**src/rtl/ps2_pkg.sv**
```systemverilog
// Shared PS/2 definitions: transmitter state encoding, command bytes, parity helper.
// Also imported by the keyboard receive path.
package ps2_pkg;

    typedef enum logic [2:0] {
        IDLE,
        INHIBIT,
        START,
        SEND,
        ACK,
        WAIT_IDLE
    } ps2_state_t;

    localparam logic [7:0] PS2_CMD_SET_LEDS = 8'hED;
    localparam logic [7:0] PS2_CMD_ENABLE   = 8'hF4;
    localparam logic [7:0] PS2_CMD_RESET    = 8'hFF;

    function automatic logic ps2_odd_parity(input logic [7:0] d);
        return ~^d;
    endfunction

endpackage

```
**src/rtl/ps2_host_tx_if.sv**
```systemverilog
// Command-side handshake and status bundle of the PS/2 host transmitter.
interface ps2_host_tx_if;

    logic [7:0] tx_data;
    logic       tx_valid;
    logic       tx_ready;
    logic       busy;
    logic       tx_done;
    logic       tx_ack_err;
    logic       tx_timeout;

    modport master (
        output tx_data, tx_valid,
        input  tx_ready, busy, tx_done, tx_ack_err, tx_timeout
    );

    modport slave (
        input  tx_data, tx_valid,
        output tx_ready, busy, tx_done, tx_ack_err, tx_timeout
    );

endinterface

```
**src/rtl/ps2_line_sync.sv**
```systemverilog
// PS/2 pin conditioning: 4-flop clock filter with falling-edge detect, 2-flop data sync.
module ps2_line_sync (
    input  logic clk,
    input  logic rst,
    input  logic ps2_clk_in,
    input  logic ps2_dat_in,
    output logic nedge,
    output logic clk_s,
    output logic dat_s
);

    logic [3:0] r_clk_sh;
    logic [1:0] r_dat_sh;

    // Reset to the pulled-up idle level so no edge is seen out of reset.
    always_ff @(posedge clk or posedge rst) begin
        if (rst) begin
            r_clk_sh <= '1;
            r_dat_sh <= '1;
        end else begin
            r_clk_sh <= {r_clk_sh[2:0], ps2_clk_in};
            r_dat_sh <= {r_dat_sh[0], ps2_dat_in};
        end
    end

    assign nedge = !r_clk_sh[0] && !r_clk_sh[1] && r_clk_sh[2] && r_clk_sh[3];
    assign clk_s = r_clk_sh[1];
    assign dat_s = r_dat_sh[1];

endmodule

```
**src/rtl/ps2_host_tx.sv**
```systemverilog
// PS/2 host-to-device command transmitter: request-to-send, device-clocked frame,
// acknowledge check and watchdog, driving both lines open-drain.
module ps2_host_tx
    import ps2_pkg::*;
#(
    parameter int unsigned INHIBIT_CYCLES = 5000,
    parameter int unsigned TIMEOUT_CYCLES = 750000
) (
    input  logic          clk,
    input  logic          rst,
    ps2_host_tx_if.slave  bus,
    input  logic          ps2_clk_in,
    input  logic          ps2_dat_in,
    output logic          ps2_clk_oe,
    output logic          ps2_dat_oe
);

    localparam int unsigned INH_W = (INHIBIT_CYCLES > 1) ? $clog2(INHIBIT_CYCLES) : 1;
    localparam int unsigned WD_W  = (TIMEOUT_CYCLES > 1) ? $clog2(TIMEOUT_CYCLES) : 1;

    ps2_state_t       r_state;
    logic [7:0]       r_data;
    logic             r_parity;
    logic [3:0]       r_n;
    logic [INH_W-1:0] r_inh;
    logic [WD_W-1:0]  r_wd;
    logic             r_clk_oe;
    logic             r_dat_oe;
    logic             r_done;
    logic             r_ack_err;
    logic             r_timeout;

    logic             w_nedge;
    logic             w_clk_s;
    logic             w_dat_s;
    logic [3:0]       w_n_next;
    logic             w_wd_hit;

    ps2_line_sync u_sync (
        .clk        (clk),
        .rst        (rst),
        .ps2_clk_in (ps2_clk_in),
        .ps2_dat_in (ps2_dat_in),
        .nedge      (w_nedge),
        .clk_s      (w_clk_s),
        .dat_s      (w_dat_s)
    );

    assign w_n_next = r_n + 4'd1;
    assign w_wd_hit = (r_wd == WD_W'(TIMEOUT_CYCLES - 1));

    always_ff @(posedge clk or posedge rst) begin
        if (rst) begin
            r_state   <= IDLE;
            r_data    <= '0;
            r_parity  <= 1'b0;
            r_n       <= '0;
            r_inh     <= '0;
            r_wd      <= '0;
            r_clk_oe  <= 1'b0;
            r_dat_oe  <= 1'b0;
            r_done    <= 1'b0;
            r_ack_err <= 1'b0;
            r_timeout <= 1'b0;
        end else begin
            r_done    <= 1'b0;
            r_ack_err <= 1'b0;
            r_timeout <= 1'b0;
            case (r_state)
                IDLE: begin
                    r_clk_oe <= 1'b0;
                    r_dat_oe <= 1'b0;
                    if (bus.tx_valid) begin
                        r_data   <= bus.tx_data;
                        r_parity <= ps2_odd_parity(bus.tx_data);
                        r_inh    <= '0;
                        r_n      <= '0;
                        r_clk_oe <= 1'b1;
                        r_state  <= INHIBIT;
                    end
                end
                INHIBIT: begin
                    if (r_inh == INH_W'(INHIBIT_CYCLES - 1)) begin
                        r_dat_oe <= 1'b1;
                        r_state  <= START;
                    end else begin
                        r_inh <= r_inh + INH_W'(1);
                    end
                end
                START: begin
                    r_clk_oe <= 1'b0;
                    r_wd     <= '0;
                    r_state  <= SEND;
                end
                SEND: begin
                    // Edge k presents data bit k-1; edge 9 parity; edge 10 releases for the stop bit.
                    if (w_nedge) begin
                        r_wd <= '0;
                        r_n  <= w_n_next;
                        case (w_n_next)
                            4'd9:    r_dat_oe <= ~r_parity;
                            4'd10: begin
                                r_dat_oe <= 1'b0;
                                r_state  <= ACK;
                            end
                            default: r_dat_oe <= ~r_data[r_n[2:0]];
                        endcase
                    end else if (w_wd_hit) begin
                        r_clk_oe  <= 1'b0;
                        r_dat_oe  <= 1'b0;
                        r_timeout <= 1'b1;
                        r_state   <= IDLE;
                    end else begin
                        r_wd <= r_wd + WD_W'(1);
                    end
                end
                ACK: begin
                    if (w_nedge) begin
                        r_wd <= '0;
                        r_n  <= w_n_next;
                        if (w_dat_s) begin
                            r_ack_err <= 1'b1;
                            r_state   <= IDLE;
                        end else begin
                            r_state <= WAIT_IDLE;
                        end
                    end else if (w_wd_hit) begin
                        r_clk_oe  <= 1'b0;
                        r_dat_oe  <= 1'b0;
                        r_timeout <= 1'b1;
                        r_state   <= IDLE;
                    end else begin
                        r_wd <= r_wd + WD_W'(1);
                    end
                end
                WAIT_IDLE: begin
                    if (w_clk_s && w_dat_s) begin
                        r_done  <= 1'b1;
                        r_state <= IDLE;
                    end else if (w_wd_hit) begin
                        r_clk_oe  <= 1'b0;
                        r_dat_oe  <= 1'b0;
                        r_timeout <= 1'b1;
                        r_state   <= IDLE;
                    end else begin
                        r_wd <= r_wd + WD_W'(1);
                    end
                end
                default: begin
                    r_clk_oe <= 1'b0;
                    r_dat_oe <= 1'b0;
                    r_state  <= IDLE;
                end
            endcase
        end
    end

    assign ps2_clk_oe     = r_clk_oe;
    assign ps2_dat_oe     = r_dat_oe;
    assign bus.tx_ready   = (r_state == IDLE);
    assign bus.busy       = (r_state != IDLE);
    assign bus.tx_done    = r_done;
    assign bus.tx_ack_err = r_ack_err;
    assign bus.tx_timeout = r_timeout;

endmodule
```
**src/flat_wrapper.sv**
```systemverilog
// flat-port wrapper written by rule: the top's interface ports become plain ports
module ps2_host_tx_flat import ps2_pkg::*;
#(
    parameter int unsigned INHIBIT_CYCLES = 5000,
    parameter int unsigned TIMEOUT_CYCLES = 750000
)
  (clk, rst, ps2_clk_in, ps2_dat_in, ps2_clk_oe, ps2_dat_oe, bus_tx_data, bus_tx_valid, bus_tx_ready, bus_busy, bus_tx_done, bus_tx_ack_err, bus_tx_timeout);
  ps2_host_tx_if bus_i ();
  input  logic clk;
  input  logic rst;
  input  logic ps2_clk_in;
  input  logic ps2_dat_in;
  output logic ps2_clk_oe;
  output logic ps2_dat_oe;
  input wire logic [$bits(bus_i.tx_data)-1:0] bus_tx_data;
  input wire logic [$bits(bus_i.tx_valid)-1:0] bus_tx_valid;
  output wire logic [$bits(bus_i.tx_ready)-1:0] bus_tx_ready;
  output wire logic [$bits(bus_i.busy)-1:0] bus_busy;
  output wire logic [$bits(bus_i.tx_done)-1:0] bus_tx_done;
  output wire logic [$bits(bus_i.tx_ack_err)-1:0] bus_tx_ack_err;
  output wire logic [$bits(bus_i.tx_timeout)-1:0] bus_tx_timeout;
  assign bus_i.tx_data = bus_tx_data;
  assign bus_i.tx_valid = bus_tx_valid;
  assign bus_tx_ready = bus_i.tx_ready;
  assign bus_busy = bus_i.busy;
  assign bus_tx_done = bus_i.tx_done;
  assign bus_tx_ack_err = bus_i.tx_ack_err;
  assign bus_tx_timeout = bus_i.tx_timeout;
  ps2_host_tx #(.INHIBIT_CYCLES(INHIBIT_CYCLES), .TIMEOUT_CYCLES(TIMEOUT_CYCLES)) u_core (.clk(clk), .rst(rst), .bus(bus_i), .ps2_clk_in(ps2_clk_in), .ps2_dat_in(ps2_dat_in), .ps2_clk_oe(ps2_clk_oe), .ps2_dat_oe(ps2_dat_oe));
endmodule
```
**config.mk**
```make
export PLATFORM = asap7
export DESIGN_NAME = ps2_host_tx_flat
export DESIGN_NICKNAME = d
export VERILOG_FILES = /design/src/rtl/ps2_pkg.sv /design/src/rtl/ps2_host_tx_if.sv /design/src/rtl/ps2_line_sync.sv /design/src/rtl/ps2_host_tx.sv /design/src/flat_wrapper.sv
export SDC_FILE = /design/constraint.sdc
export NUM_CORES = 1
export LEC_CHECK = 0
export ABC_AREA = 1
export BUFFER_PORTS_ARGS = -buffer_cell BUFx2_ASAP7_75t_R
export CAP_MARGIN = 20
export CORE_MARGIN = 1
export CORE_UTILIZATION = 50
export CORNER = TC
export CTS_CLUSTER_SIZE = 8
export DETAILED_ROUTE_END_ITERATION = 6
export PLACE_DENSITY_LB_ADDON = 0.15
export SLEW_MARGIN = 20
export SYNTH_ARGS = -nofsm -noshare
export SYNTH_HDL_FRONTEND = slang
export SYNTH_SLANG_ARGS = --single-unit
```
**constraint.sdc**
```tcl
# times in ps, capacitances in fF
create_clock -name clk -period 700 [get_ports clk]
set_input_delay 35 -clock clk [delete_from_list [all_inputs] [get_ports clk]]
set_output_delay 35 -clock clk [all_outputs]
set_load 0.5 [all_outputs]
```
==> results of run 1 <==
## layout make-up
type | instances | area (um^2) | share of cell area [%]
Tie cell | 60 | 2.62 | 4.16
Inverter | 65 | 3.02 | 4.79
Tap cell | 76 | 2.22 | 3.51
Multi-Input combinational cell | 275 | 28.5 | 45.2
Timing Repair Buffer | 33 | 2.42 | 3.84
Clock buffer | 15 | 1.56 | 2.47
Sequential cell | 60 | 22.7 | 36.1
## power by group through the flow
stage               Combinational (mW)  Clock [mW]  Sequential, mW
finish                           0.153      0.0719           0.116
global route                     0.161      0.0771           0.118
CTS                              0.153      0.0735           0.116
detailed placement               0.152           0           0.119
global placement                 0.150           0           0.119
floorplan                        0.136           0           0.115
## critical path, cell delays in order (launching register included)
cell and delay [ps]:
DFFASRHQNx1 86, INVx4 21, NOR2x2 19, NAND2x1 22, NAND2x1 19, NAND2x1 31, AND2x2 55, INVx1 38
AO21x1 32, NOR2x1 10
## flip-flops by register name, indices dropped and copies added (netlist names)
register,flops
u_core.r_data,8
u_core.bus.tx_timeout,1
u_core.ps2_clk_oe,1
u_core.u_sync.r_clk_sh,4
u_core.r_inh,13
u_core.r_state,3
u_core.r_parity,1
u_core.bus.tx_done,1
u_core.u_sync.r_dat_sh,2
u_core.bus.tx_ack_err,1
u_core.r_n,4
u_core.ps2_dat_oe,1
u_core.r_wd,20
## per-layer routing
layer	wire [um]	share of wire (%)	vias to the layer above	GRT usage, %
M1	-	-	1436	-
M2	379	41	2070	18.9
M3	472	51	140	15.6
M4	59	6.3	26	2.04
M5	22	2.4	0	2.49
M6	0	0	0	0
M7	0	0	-	0
## metrics by stage
stage / std cells / area [um^2] / util (%) / setup WS, ps / total power, mW
final: 584 / 63.1 / 59.0 / 346 / 0.342
after global routing: 584 / 63.1 / 59.0 / 334 / 0.356
after CTS: 581 / 62.8 / 58.8 / 348 / 0.343
after detailed placement: 556 / 60.6 / 56.6 / 351 / 0.271
after global placement: 556 / 60.6 / 56.6 / 358 / 0.269
after floorplan: 469 / 57.5 / - / 394 / 0.252
## cells in the final DEF (no fill, tap or decap), drive strengths merged, types with 2 or more instances in the layout
cell,n
OR4,5
INV,65
TIEHI,60
DFFASRHQN,60
AOI21,16
XNOR2,2
OAI22,2
OA21,14
AO32,2
XOR2,13
AND2,14
AO22,3
NAND3,7
AND4,5
NAND2,53
AND3,15
BUF,48
AO21,21
OAI21,23
NOR3,3
OR3,8
NOR2,65
## logic make-up (layout without fill, tap and decap cells)
kind of cell / count (synthesis) / count (layout) / synth area share [%]
buffers and inverters: 74 / 113 / 6.69
XOR/XNOR: 15 / 15 / 4.38
other: 1 / 60 / 0.0796
AND/OR/NAND/NOR: 178 / 178 / 31.1
flip-flops: 60 / 60 / 41.4
AO/OA/AOI/OAI: 82 / 82 / 16.3
## how the worst max path moves through the flow
| stage | startpoint | end | slack, ps |
|---|---|---|---|
| 3_3_place_gp | u_core.r_state[1] | u_core.r_wd[5] | 358 |
| 4_1_cts | u_core.r_state[1] | u_core.r_wd[5] | 348 |
| 3_5_place_dp | u_core.r_state[1] | u_core.r_wd[5] | 351 |
| 2_1_floorplan | u_core.r_state[1] | u_core.r_wd[10] | 394 |
| 6_report | u_core.r_state[1] | u_core.r_wd[5] | 346 |
| 5_1_grt | u_core.r_state[1] | u_core.r_wd[12] | 334 |
==> results.py, run 1 <==
metrics = {
    "run_status": {
        "status": "finished, final reports clean",
    },
    "hold_path": {
        "min_from": "bus_tx_data[3]",
        "hold_path_depth": 3,
        "min-delay-path-class": "input port to register",
        "holdPathEnd": "u_core.r_data[3]",
    },
    "clocking": {
        "cts_buffers": 9,
        "clk_pin_slew_worst_paths_ps": 29,
        "hold_buffers": 10,
        "cts_tree": "done",
        "clockBufferDepth": 2,
        "cts_sinks": 60,
        "post-cts-setup-buffers": 0,
        "clk_latency_ps": 63,
        "ctsResizeCount": 0,
        "cts-root-buf": "BUFx2",
        "htreeDepth": 3,
    },
    "floorplanning": {
        "io_pins": 20,
        "core_um2": 107,
        "die_area_um2": 156,
        "fp-row-count": 38,
        "dieWidth_um": 12.5,
        "start_util_pct": 51.4,
        "die_height_um": 12.5,
    },
    "setup_path": {
        "r2r_cells": 9,
        "r2r_start": "u_core.r_state[1]",
        "path_class": "register to register",
        "worst-endpoint-required_ps": 745,
        "arrival_ps": 400,
        "r2r_setup_slack_ps": 346,
        "timing.rr.end": "u_core.r_wd[5]",
        "cp_max_fo": 14,
        "endpoint_kind": "register",
        "cp-start-kind": "register",
    },
    "sta": {
        "worstMarginPinSlew_ps": 222,
        "relSlewSlack_pct": 30.6,
        "finalSetupViolCount": 0,
        "finalCriticalPeriod_ps": 355,
        "fin_setup_tns_ps": 0,
        "fin_crit_sh_pct": 50.6,
        "timing.fmax_mhz": 2820,
        "final-hold-violation-count": 0,
        "rsz0062_at_grt": "no",
        "slew_violations": 0,
        "whs_ps": 4.88,
        "skew_ps": 5.14,
    },
    "synthesis": {
        "synth_top_area_share_pct": 41.4,
        "synth-seq-cells": 60,
        "synth_top_area_cell": "DFFASRHQNx1",
        "netlist_area_um2": 54.9,
        "yosys_most_used_dff": "DFFASRHQNx1",
        "ys_types": 35,
        "postSynthCellCount": 410,
        "yosys-top-cells-count": "DFFASRHQNx1, INVx1, NOR2x1",
        "synth_area_per_cell_um2": 0.134,
        "ys_seq_area_share_pct": 41.4,
        "yosys_warnings": 1,
        "async_reset_ff_share_pct": 100,
        "synth_area_leaders": "DFFASRHQNx1, NOR2x1, NAND2x1",
    },
    "power": {
        "p_switching_mw": 0.147,
        "p_clk_share_pct": 21.1,
        "p_seq_share_pct": 34.1,
        "p_leak_nw": 42.2,
        "swShare_pct": 43.1,
        "power.density_mw_per_mm2": 5420,
        "power_frac_comb_pct": 44.8,
        "ir_drop_mv": 2.45,
        "p_int_mw": 0.194,
    },
    "drt": {
        "drt_iter0_drc": 74,
        "vias": 3672,
        "routed_via_density": 6.29,
        "routed_wl_um": 934,
        "ant_nets": 0,
        "first_pass_iters": 2,
        "drc": 0,
        "wire_per_inst_um": 1.60,
    },
    "grt": {
        "grt_overflow": 0,
        "grt_pass1_vias": 3410,
        "grt_usage_pct": 7.95,
        "grt_start_max_net_pins": 61,
        "grt_pass1_wl_um": 1570,
    },
    "final_layout": {
        "diodes": 0,
        "fill_cells": 584,
        "drive_gt1_share_pct": 21.5,
        "final_nets": 517,
        "syn_to_final_growth_pct": 14.8,
    },
    "place": {
        "hpwlAfterDp_um": 703,
        "port_buffers": 19,
        "gp_congestion": 0.542,
    },
    "job": {
        "drv_cap": 0,
    },
}
No activity file was read; power rests on OpenSTA's default activity.
==> inputs of run 2 (changes only) <==
==> constraint.sdc (replaced) <==
# times in ps, capacitances in fF
create_clock -name clk -period 325 [get_ports clk]
set_input_delay 16.25 -clock clk [delete_from_list [all_inputs] [get_ports clk]]
set_output_delay 16.25 -clock clk [all_outputs]
set_load 0.5 [all_outputs]
==> run 2 against run 1 <==
  * Count of clock-buffer cells in the layout is 1 lower
  * Core utilization increased by 3.1 points
  * Critical path depth stayed put
  * Hold slack gained 1.4 ps
  * Critical endpoint is now u_core.r_wd[12]
  * Via count increased by 4.2%
  * Design area up 5.3%
  * Critical path type unchanged
  * Die area did not move
  * Fmax increased by 15%
  * Power increased by 130%
  * Routed wire length grew 0.86%
  * Clock power up 120%
==> results.py, run 2 (synthesized netlist as in run 1, its figures left out) <==
metrics = {
    "run_status": {
        "status": "finished, final reports clean",
    },
    "sta": {
        "final-hold-violation-count": 0,
        "timing.fmax_mhz": 3260,
        "worstMarginPinSlew_ps": 146,
        "rsz0062_at_grt": "no",
        "skew_ps": 5.53,
        "finalCriticalPeriod_ps": 307,
        "fin_crit_sh_pct": 94.5,
        "relSlewSlack_pct": 54.5,
        "slew_violations": 0,
        "fin_setup_tns_ps": 0,
        "finalSetupViolCount": 0,
    },
    "setup_path": {
        "path_class": "register to register",
        "cp-start-kind": "register",
        "arrival_ps": 352,
        "endpoint_kind": "register",
        "r2r_setup_slack_ps": 18,
        "worst-endpoint-required_ps": 370,
        "cp_max_fo": 8,
    },
    "drt": {
        "drc": 0,
        "m3WireLength_um": 449,
        "wl_m2_um": 403,
        "wire_per_inst_um": 1.51,
        "m4_length_um": 61,
        "routed_wl_um": 942,
        "vias": 3827,
        "drt_iter0_drc": 90,
        "ant_nets": 0,
        "first_pass_iters": 4,
        "routed_via_density": 6.13,
        "routed.top_layer": "M5",
    },
    "place": {
        "gp_congestion": 0.533,
        "port_buffers": 19,
        "hpwlAfterDp_um": 714,
        "placed_area_um2": 62.1,
    },
    "power": {
        "p_switching_mw": 0.330,
        "swShare_pct": 42.5,
        "ir_drop_mv": 4.33,
        "p_leak_nw": 47.0,
        "p_clk_share_pct": 20.5,
        "p_seq_share_pct": 32.2,
        "power.density_mw_per_mm2": 11700,
        "p_int_mw": 0.447,
        "power_frac_comb_pct": 47.3,
    },
    "final_layout": {
        "reg.largest.list": "u_core.r_wd (20), u_core.r_inh (13), u_core.r_data (8)",
        "regArea_um2": 22.7,
        "syn_to_final_growth_pct": 20.8,
        "drive_gt1_share_pct": 27.2,
        "diodes": 0,
        "multi_input_area_um2": 28.5,
        "final_area_um2": 66.4,
        "fill_cells": 591,
        "largest_reg_flops": 20,
        "final_nets": 556,
        "utilization_pct": 62.1,
        "final_common_cell": "BUFx2",
        "top_register": "u_core.r_wd",
        "final_cell_mix": "BUFx2, DFFASRHQNx1, TIEHIx1",
    },
    "clocking": {
        "ctsResizeCount": 0,
        "clockBufferDepth": 2,
        "cts_sinks": 60,
        "clk_pin_slew_worst_paths_ps": 32,
        "clk_latency_ps": 63,
        "htreeDepth": 3,
        "cts-root-buf": "BUFx2",
        "cts_buffers": 9,
        "cts_tree": "done",
    },
    "grt": {
        "grt_pass1_vias": 3569,
        "grt_overflow": 0,
        "grt_pass1_wl_um": 1610,
        "grt_usage_pct": 8.11,
        "grt_start_max_net_pins": 32,
    },
    "floorplanning": {
        "dieWidth_um": 12.5,
        "die_height_um": 12.5,
        "die_area_um2": 156,
        "fp-row-count": 38,
        "start_util_pct": 51.4,
        "io_pins": 20,
        "core_um2": 107,
    },
    "hold_path": {
        "min-delay-path-class": "input port to register",
    },
    "job": {
        "drv_cap": 0,
    },
}
## run 2: cell types whose count changed in the layout (fill, tap and decap cells not counted)
cell and change:
BUFx2 +19, INVx3 +1, BUFx3 +17, INVx4 +1, BUFx6f +2
## run 2: area by class of cell
cell class	count	share of cell area, %
Clock inverter	2	0.242
Tap cell	76	3.34
Multi-Input combinational cell	275	42.9
Timing Repair Buffer	72	8.52
Tie cell	60	3.95
Inverter	65	4.55
Clock buffer	14	2.24
Sequential cell	60	34.3
## run 2: routing by layer
layer  track usage (%)  vias up
M1                   -     1515
M2                20.5     2142
M3                14.9      146
M4                1.73       24
M5                2.95        0
M6                   0        0
M7                   0        -
## run 2: what timing repair did
item / in CTS / in global routing
endpoints found under the hold margin: 35 / 4
hold buffers: 29 / 4
setup endpoints to repair: 0 / 5
setup buffers: 0 / 2
## run 2: worst paths after layout
kind	from	endpoint	cells past startpoint
setup reg to reg	u_core.r_state[1]	u_core.r_wd[12]	9
hold reg to reg	u_core.u_sync.r_dat_sh[0]	u_core.u_sync.r_dat_sh[1]	1
setup / recovery	u_core.r_state[1]	u_core.r_wd[12]	9
max in group asynchronous	rst	u_core.r_data[0]	5
min in group asynchronous	rst	u_core.r_wd[19]	4
hold / removal	bus_tx_data[6]	u_core.r_data[6]	4
## run 2: power by group through the flow
stage                     logic, mW  clock network (mW)  registers [mW]
after floorplan               0.294                   0           0.248
after global placement        0.350                   0           0.255
after detailed placement      0.353                   0           0.255
after CTS                     0.360               0.162           0.249
after global routing          0.387               0.169           0.253
final                         0.368               0.159           0.250
## run 2: per-stage QoR
| stage | total power, mW | std cells | setup WS [ps] | hold WS [ps] |
|---|---|---|---|---|
| floorplan | 0.542 | 469 | 18.9 | 5.87 |
| global placement | 0.605 | 573 | 15.9 | 21.8 |
| detailed placement | 0.608 | 573 | 11.6 | 21.8 |
| CTS | 0.772 | 618 | 3.04 | 1.29 |
| global route | 0.809 | 624 | 5.02 | 0.130 |
| finish | 0.777 | 624 | 17.8 | 6.30 |
## run 2: worst max-delay path, stage by stage (launching register included)
cell	delay, ps
DFFASRHQNx1	82
INVx4	19
NOR2x2	19
NAND2x1	22
NAND2x1	18
NAND2x1	17
AND2x2	37
INVx1	32
AO21x1	31
NOR2x1	11
==> inputs of run 3 (changes only) <==
--- a/config.mk
+++ b/config.mk
@@ -11,6 +11,7 @@
 export CORE_MARGIN = 1
 export CORE_UTILIZATION = 50
 export CORNER = TC
+export CTS_BUF_LIST = BUFx8_ASAP7_75t_R
 export CTS_CLUSTER_SIZE = 8
 export DETAILED_ROUTE_END_ITERATION = 6
 export PLACE_DENSITY_LB_ADDON = 0.15
@@ -18,3 +19,4 @@
 export SYNTH_ARGS = -nofsm -noshare
 export SYNTH_HDL_FRONTEND = slang
 export SYNTH_SLANG_ARGS = --single-unit
+export TNS_END_PERCENT = 5
==> run 3 against run 2 <==
  * First-iteration DRC count decreased by 27%
  * Global-route usage shrank 0.084 points
  * Hold slack got worse by 2.9 ps
  * Register-to-register slack better by 4 ps
  * Design area is 0.94% lower
  * Flip-flop and latch count is the same
  * Power grew 5.8%
  * Highest routed layer unchanged
==> results.py, run 3 (synthesized netlist as in run 1, its figures left out) <==
metrics = {
    "run_status": {
        "status": "finished, final reports clean",
    },
    "sta": {
        "finalCriticalPeriod_ps": 303,
        "whs_ps": 3.36,
        "finalSetupViolCount": 0,
        "relSlewSlack_pct": 52.4,
        "final-hold-violation-count": 0,
        "worstMarginPinSlew_ps": 152,
        "skew_ps": 3.18,
        "fin_crit_sh_pct": 93.4,
        "rsz0062_at_grt": "no",
        "slew_violations": 0,
        "layout_setup_ws_ps": 21.6,
        "timing.fmax_mhz": 3300,
        "fin_setup_tns_ps": 0,
    },
    "place": {
        "gp_congestion": 0.533,
        "dp_cells": 573,
        "port_buffers": 19,
        "hpwlAfterDp_um": 714,
        "placed_area_um2": 62.1,
        "place_ws_ps": 11.6,
    },
    "clocking": {
        "clk_latency_ps": 53,
        "cts_tree": "done",
        "cts-root-buf": "BUFx8",
        "clk_pin_slew_worst_paths_ps": 15,
        "clockBufferDepth": 2,
        "cts_buffers": 9,
        "htreeDepth": 3,
        "cts_sinks": 60,
        "ctsResizeCount": 0,
    },
    "drt": {
        "first_pass_iters": 2,
        "drt_iter0_drc": 66,
        "vias": 3720,
        "routed_via_density": 6.13,
        "wire_per_inst_um": 1.54,
        "drc": 0,
        "routed_wl_um": 932,
        "ant_nets": 0,
    },
    "final_layout": {
        "diodes": 0,
        "drive_gt1_share_pct": 24.7,
        "final_area_um2": 65.8,
        "final_cell_mix": "INVx1, DFFASRHQNx1, TIEHIx1",
        "utilization_pct": 61.5,
        "final_nets": 539,
        "fin_cells": 607,
        "top_register": "u_core.r_wd",
        "syn_to_final_growth_pct": 19.7,
        "reg.largest.list": "u_core.r_wd (20), u_core.r_inh (13), u_core.r_data (8)",
        "largest_reg_flops": 20,
    },
    "setup_path": {
        "cp_max_fo": 8,
        "endpoint_kind": "register",
        "path_class": "register to register",
        "worst-endpoint-required_ps": 359,
        "slowest_delay_ps": 76,
        "cp_cell_sequence": "INVx4 -> NOR2x2 -> NAND2x1 -> NAND2x1 -> NAND2x1 -> AND2x2 -> INVx1 -> AO21x1 -> NOR2x1",
        "cp.buffers_inverters": 2,
        "cpLargestDelayFamily": "simple AND/OR/NAND/NOR gates",
        "arrival_ps": 337,
        "cp-start-kind": "register",
        "critPathSlowestCell": "DFFASRHQNx1",
        "crit_top_cell": "NAND2x1",
    },
    "floorplanning": {
        "fp-row-count": 38,
        "die_area_um2": 156,
        "start_util_pct": 51.4,
        "core_um2": 107,
        "dieWidth_um": 12.5,
        "die_height_um": 12.5,
        "io_pins": 20,
    },
    "power": {
        "power.total_mw": 0.822,
        "ir_drop_mv": 4.20,
        "power.density_mw_per_mm2": 12500,
        "p_leak_nw": 46.7,
    },
    "hold_path": {
        "min-delay-path-class": "input port to register",
    },
    "grt": {
        "grt_pass1_wl_um": 1590,
        "grt_usage_pct": 8.03,
        "grt_pass1_vias": 3448,
        "grt_start_max_net_pins": 32,
        "grt_overflow": 0,
    },
    "job": {
        "drv_cap": 0,
    },
}
run 3: changes by cell type in the layout (fill, tap and decap cells not counted), sizes merged:
cell,previous run,this run
INV,67,70
BUF,86,66
run 3: worst paths after layout:
path	startpoint	cells past startpoint	slack [ps]	endpoint
setup / recovery	u_core.r_state[1]	9	22	u_core.r_wd[5]
hold / removal	bus_tx_data[0]	3	3	u_core.r_data[0]
setup reg to reg	u_core.r_state[1]	9	22	u_core.r_wd[5]
hold reg to reg	u_core.u_sync.r_dat_sh[0]	1	47	u_core.u_sync.r_dat_sh[1]
max in group asynchronous	rst	4	224	u_core.r_inh[4]
min in group asynchronous	rst	3	7	u_core.r_wd[19]
run 3: final cells by class:
type / count / area [um^2]
Clock inverter: 5 / 0.321
Sequential cell: 60 / 22.7
Clock buffer: 11 / 1.92
Timing Repair Buffer: 55 / 4.43
Inverter: 65 / 3.02
Tap cell: 76 / 2.22
Multi-Input combinational cell: 275 / 28.5
Tie cell: 60 / 2.62
Fill cell: 600 / 41.2
run 3: repair_timing:
item                       in CTS  in global routing
setup endpoints to repair       0                  3
setup buffers                   0                  3
hold buffers                   13                  2
hold endpoints to repair       32                  2
run 3: worst register-to-register path, stage delays in order (launching register included):
cell         delay [ps]
DFFASRHQNx1          76
INVx4                20
NOR2x2               19
NAND2x1              22
NAND2x1              18
NAND2x1              17
AND2x2               36
INVx1                34
AO21x1               32
NOR2x1               11
run 3: metal layers:
layer	global-route usage [%]	routed length, um
M3	14.6	442
M7	0	0
M2	20.5	402
M6	0	0
M4	1.81	63
M5	2.84	24
run 3: where the power goes:
part           internal (mW)  leakage, nW  switching (mW)  total (mW)
sequential             0.213         9.20          0.0395       0.253
combinational          0.156         34.6           0.211       0.366
clock                  0.119         2.93          0.0842       0.203
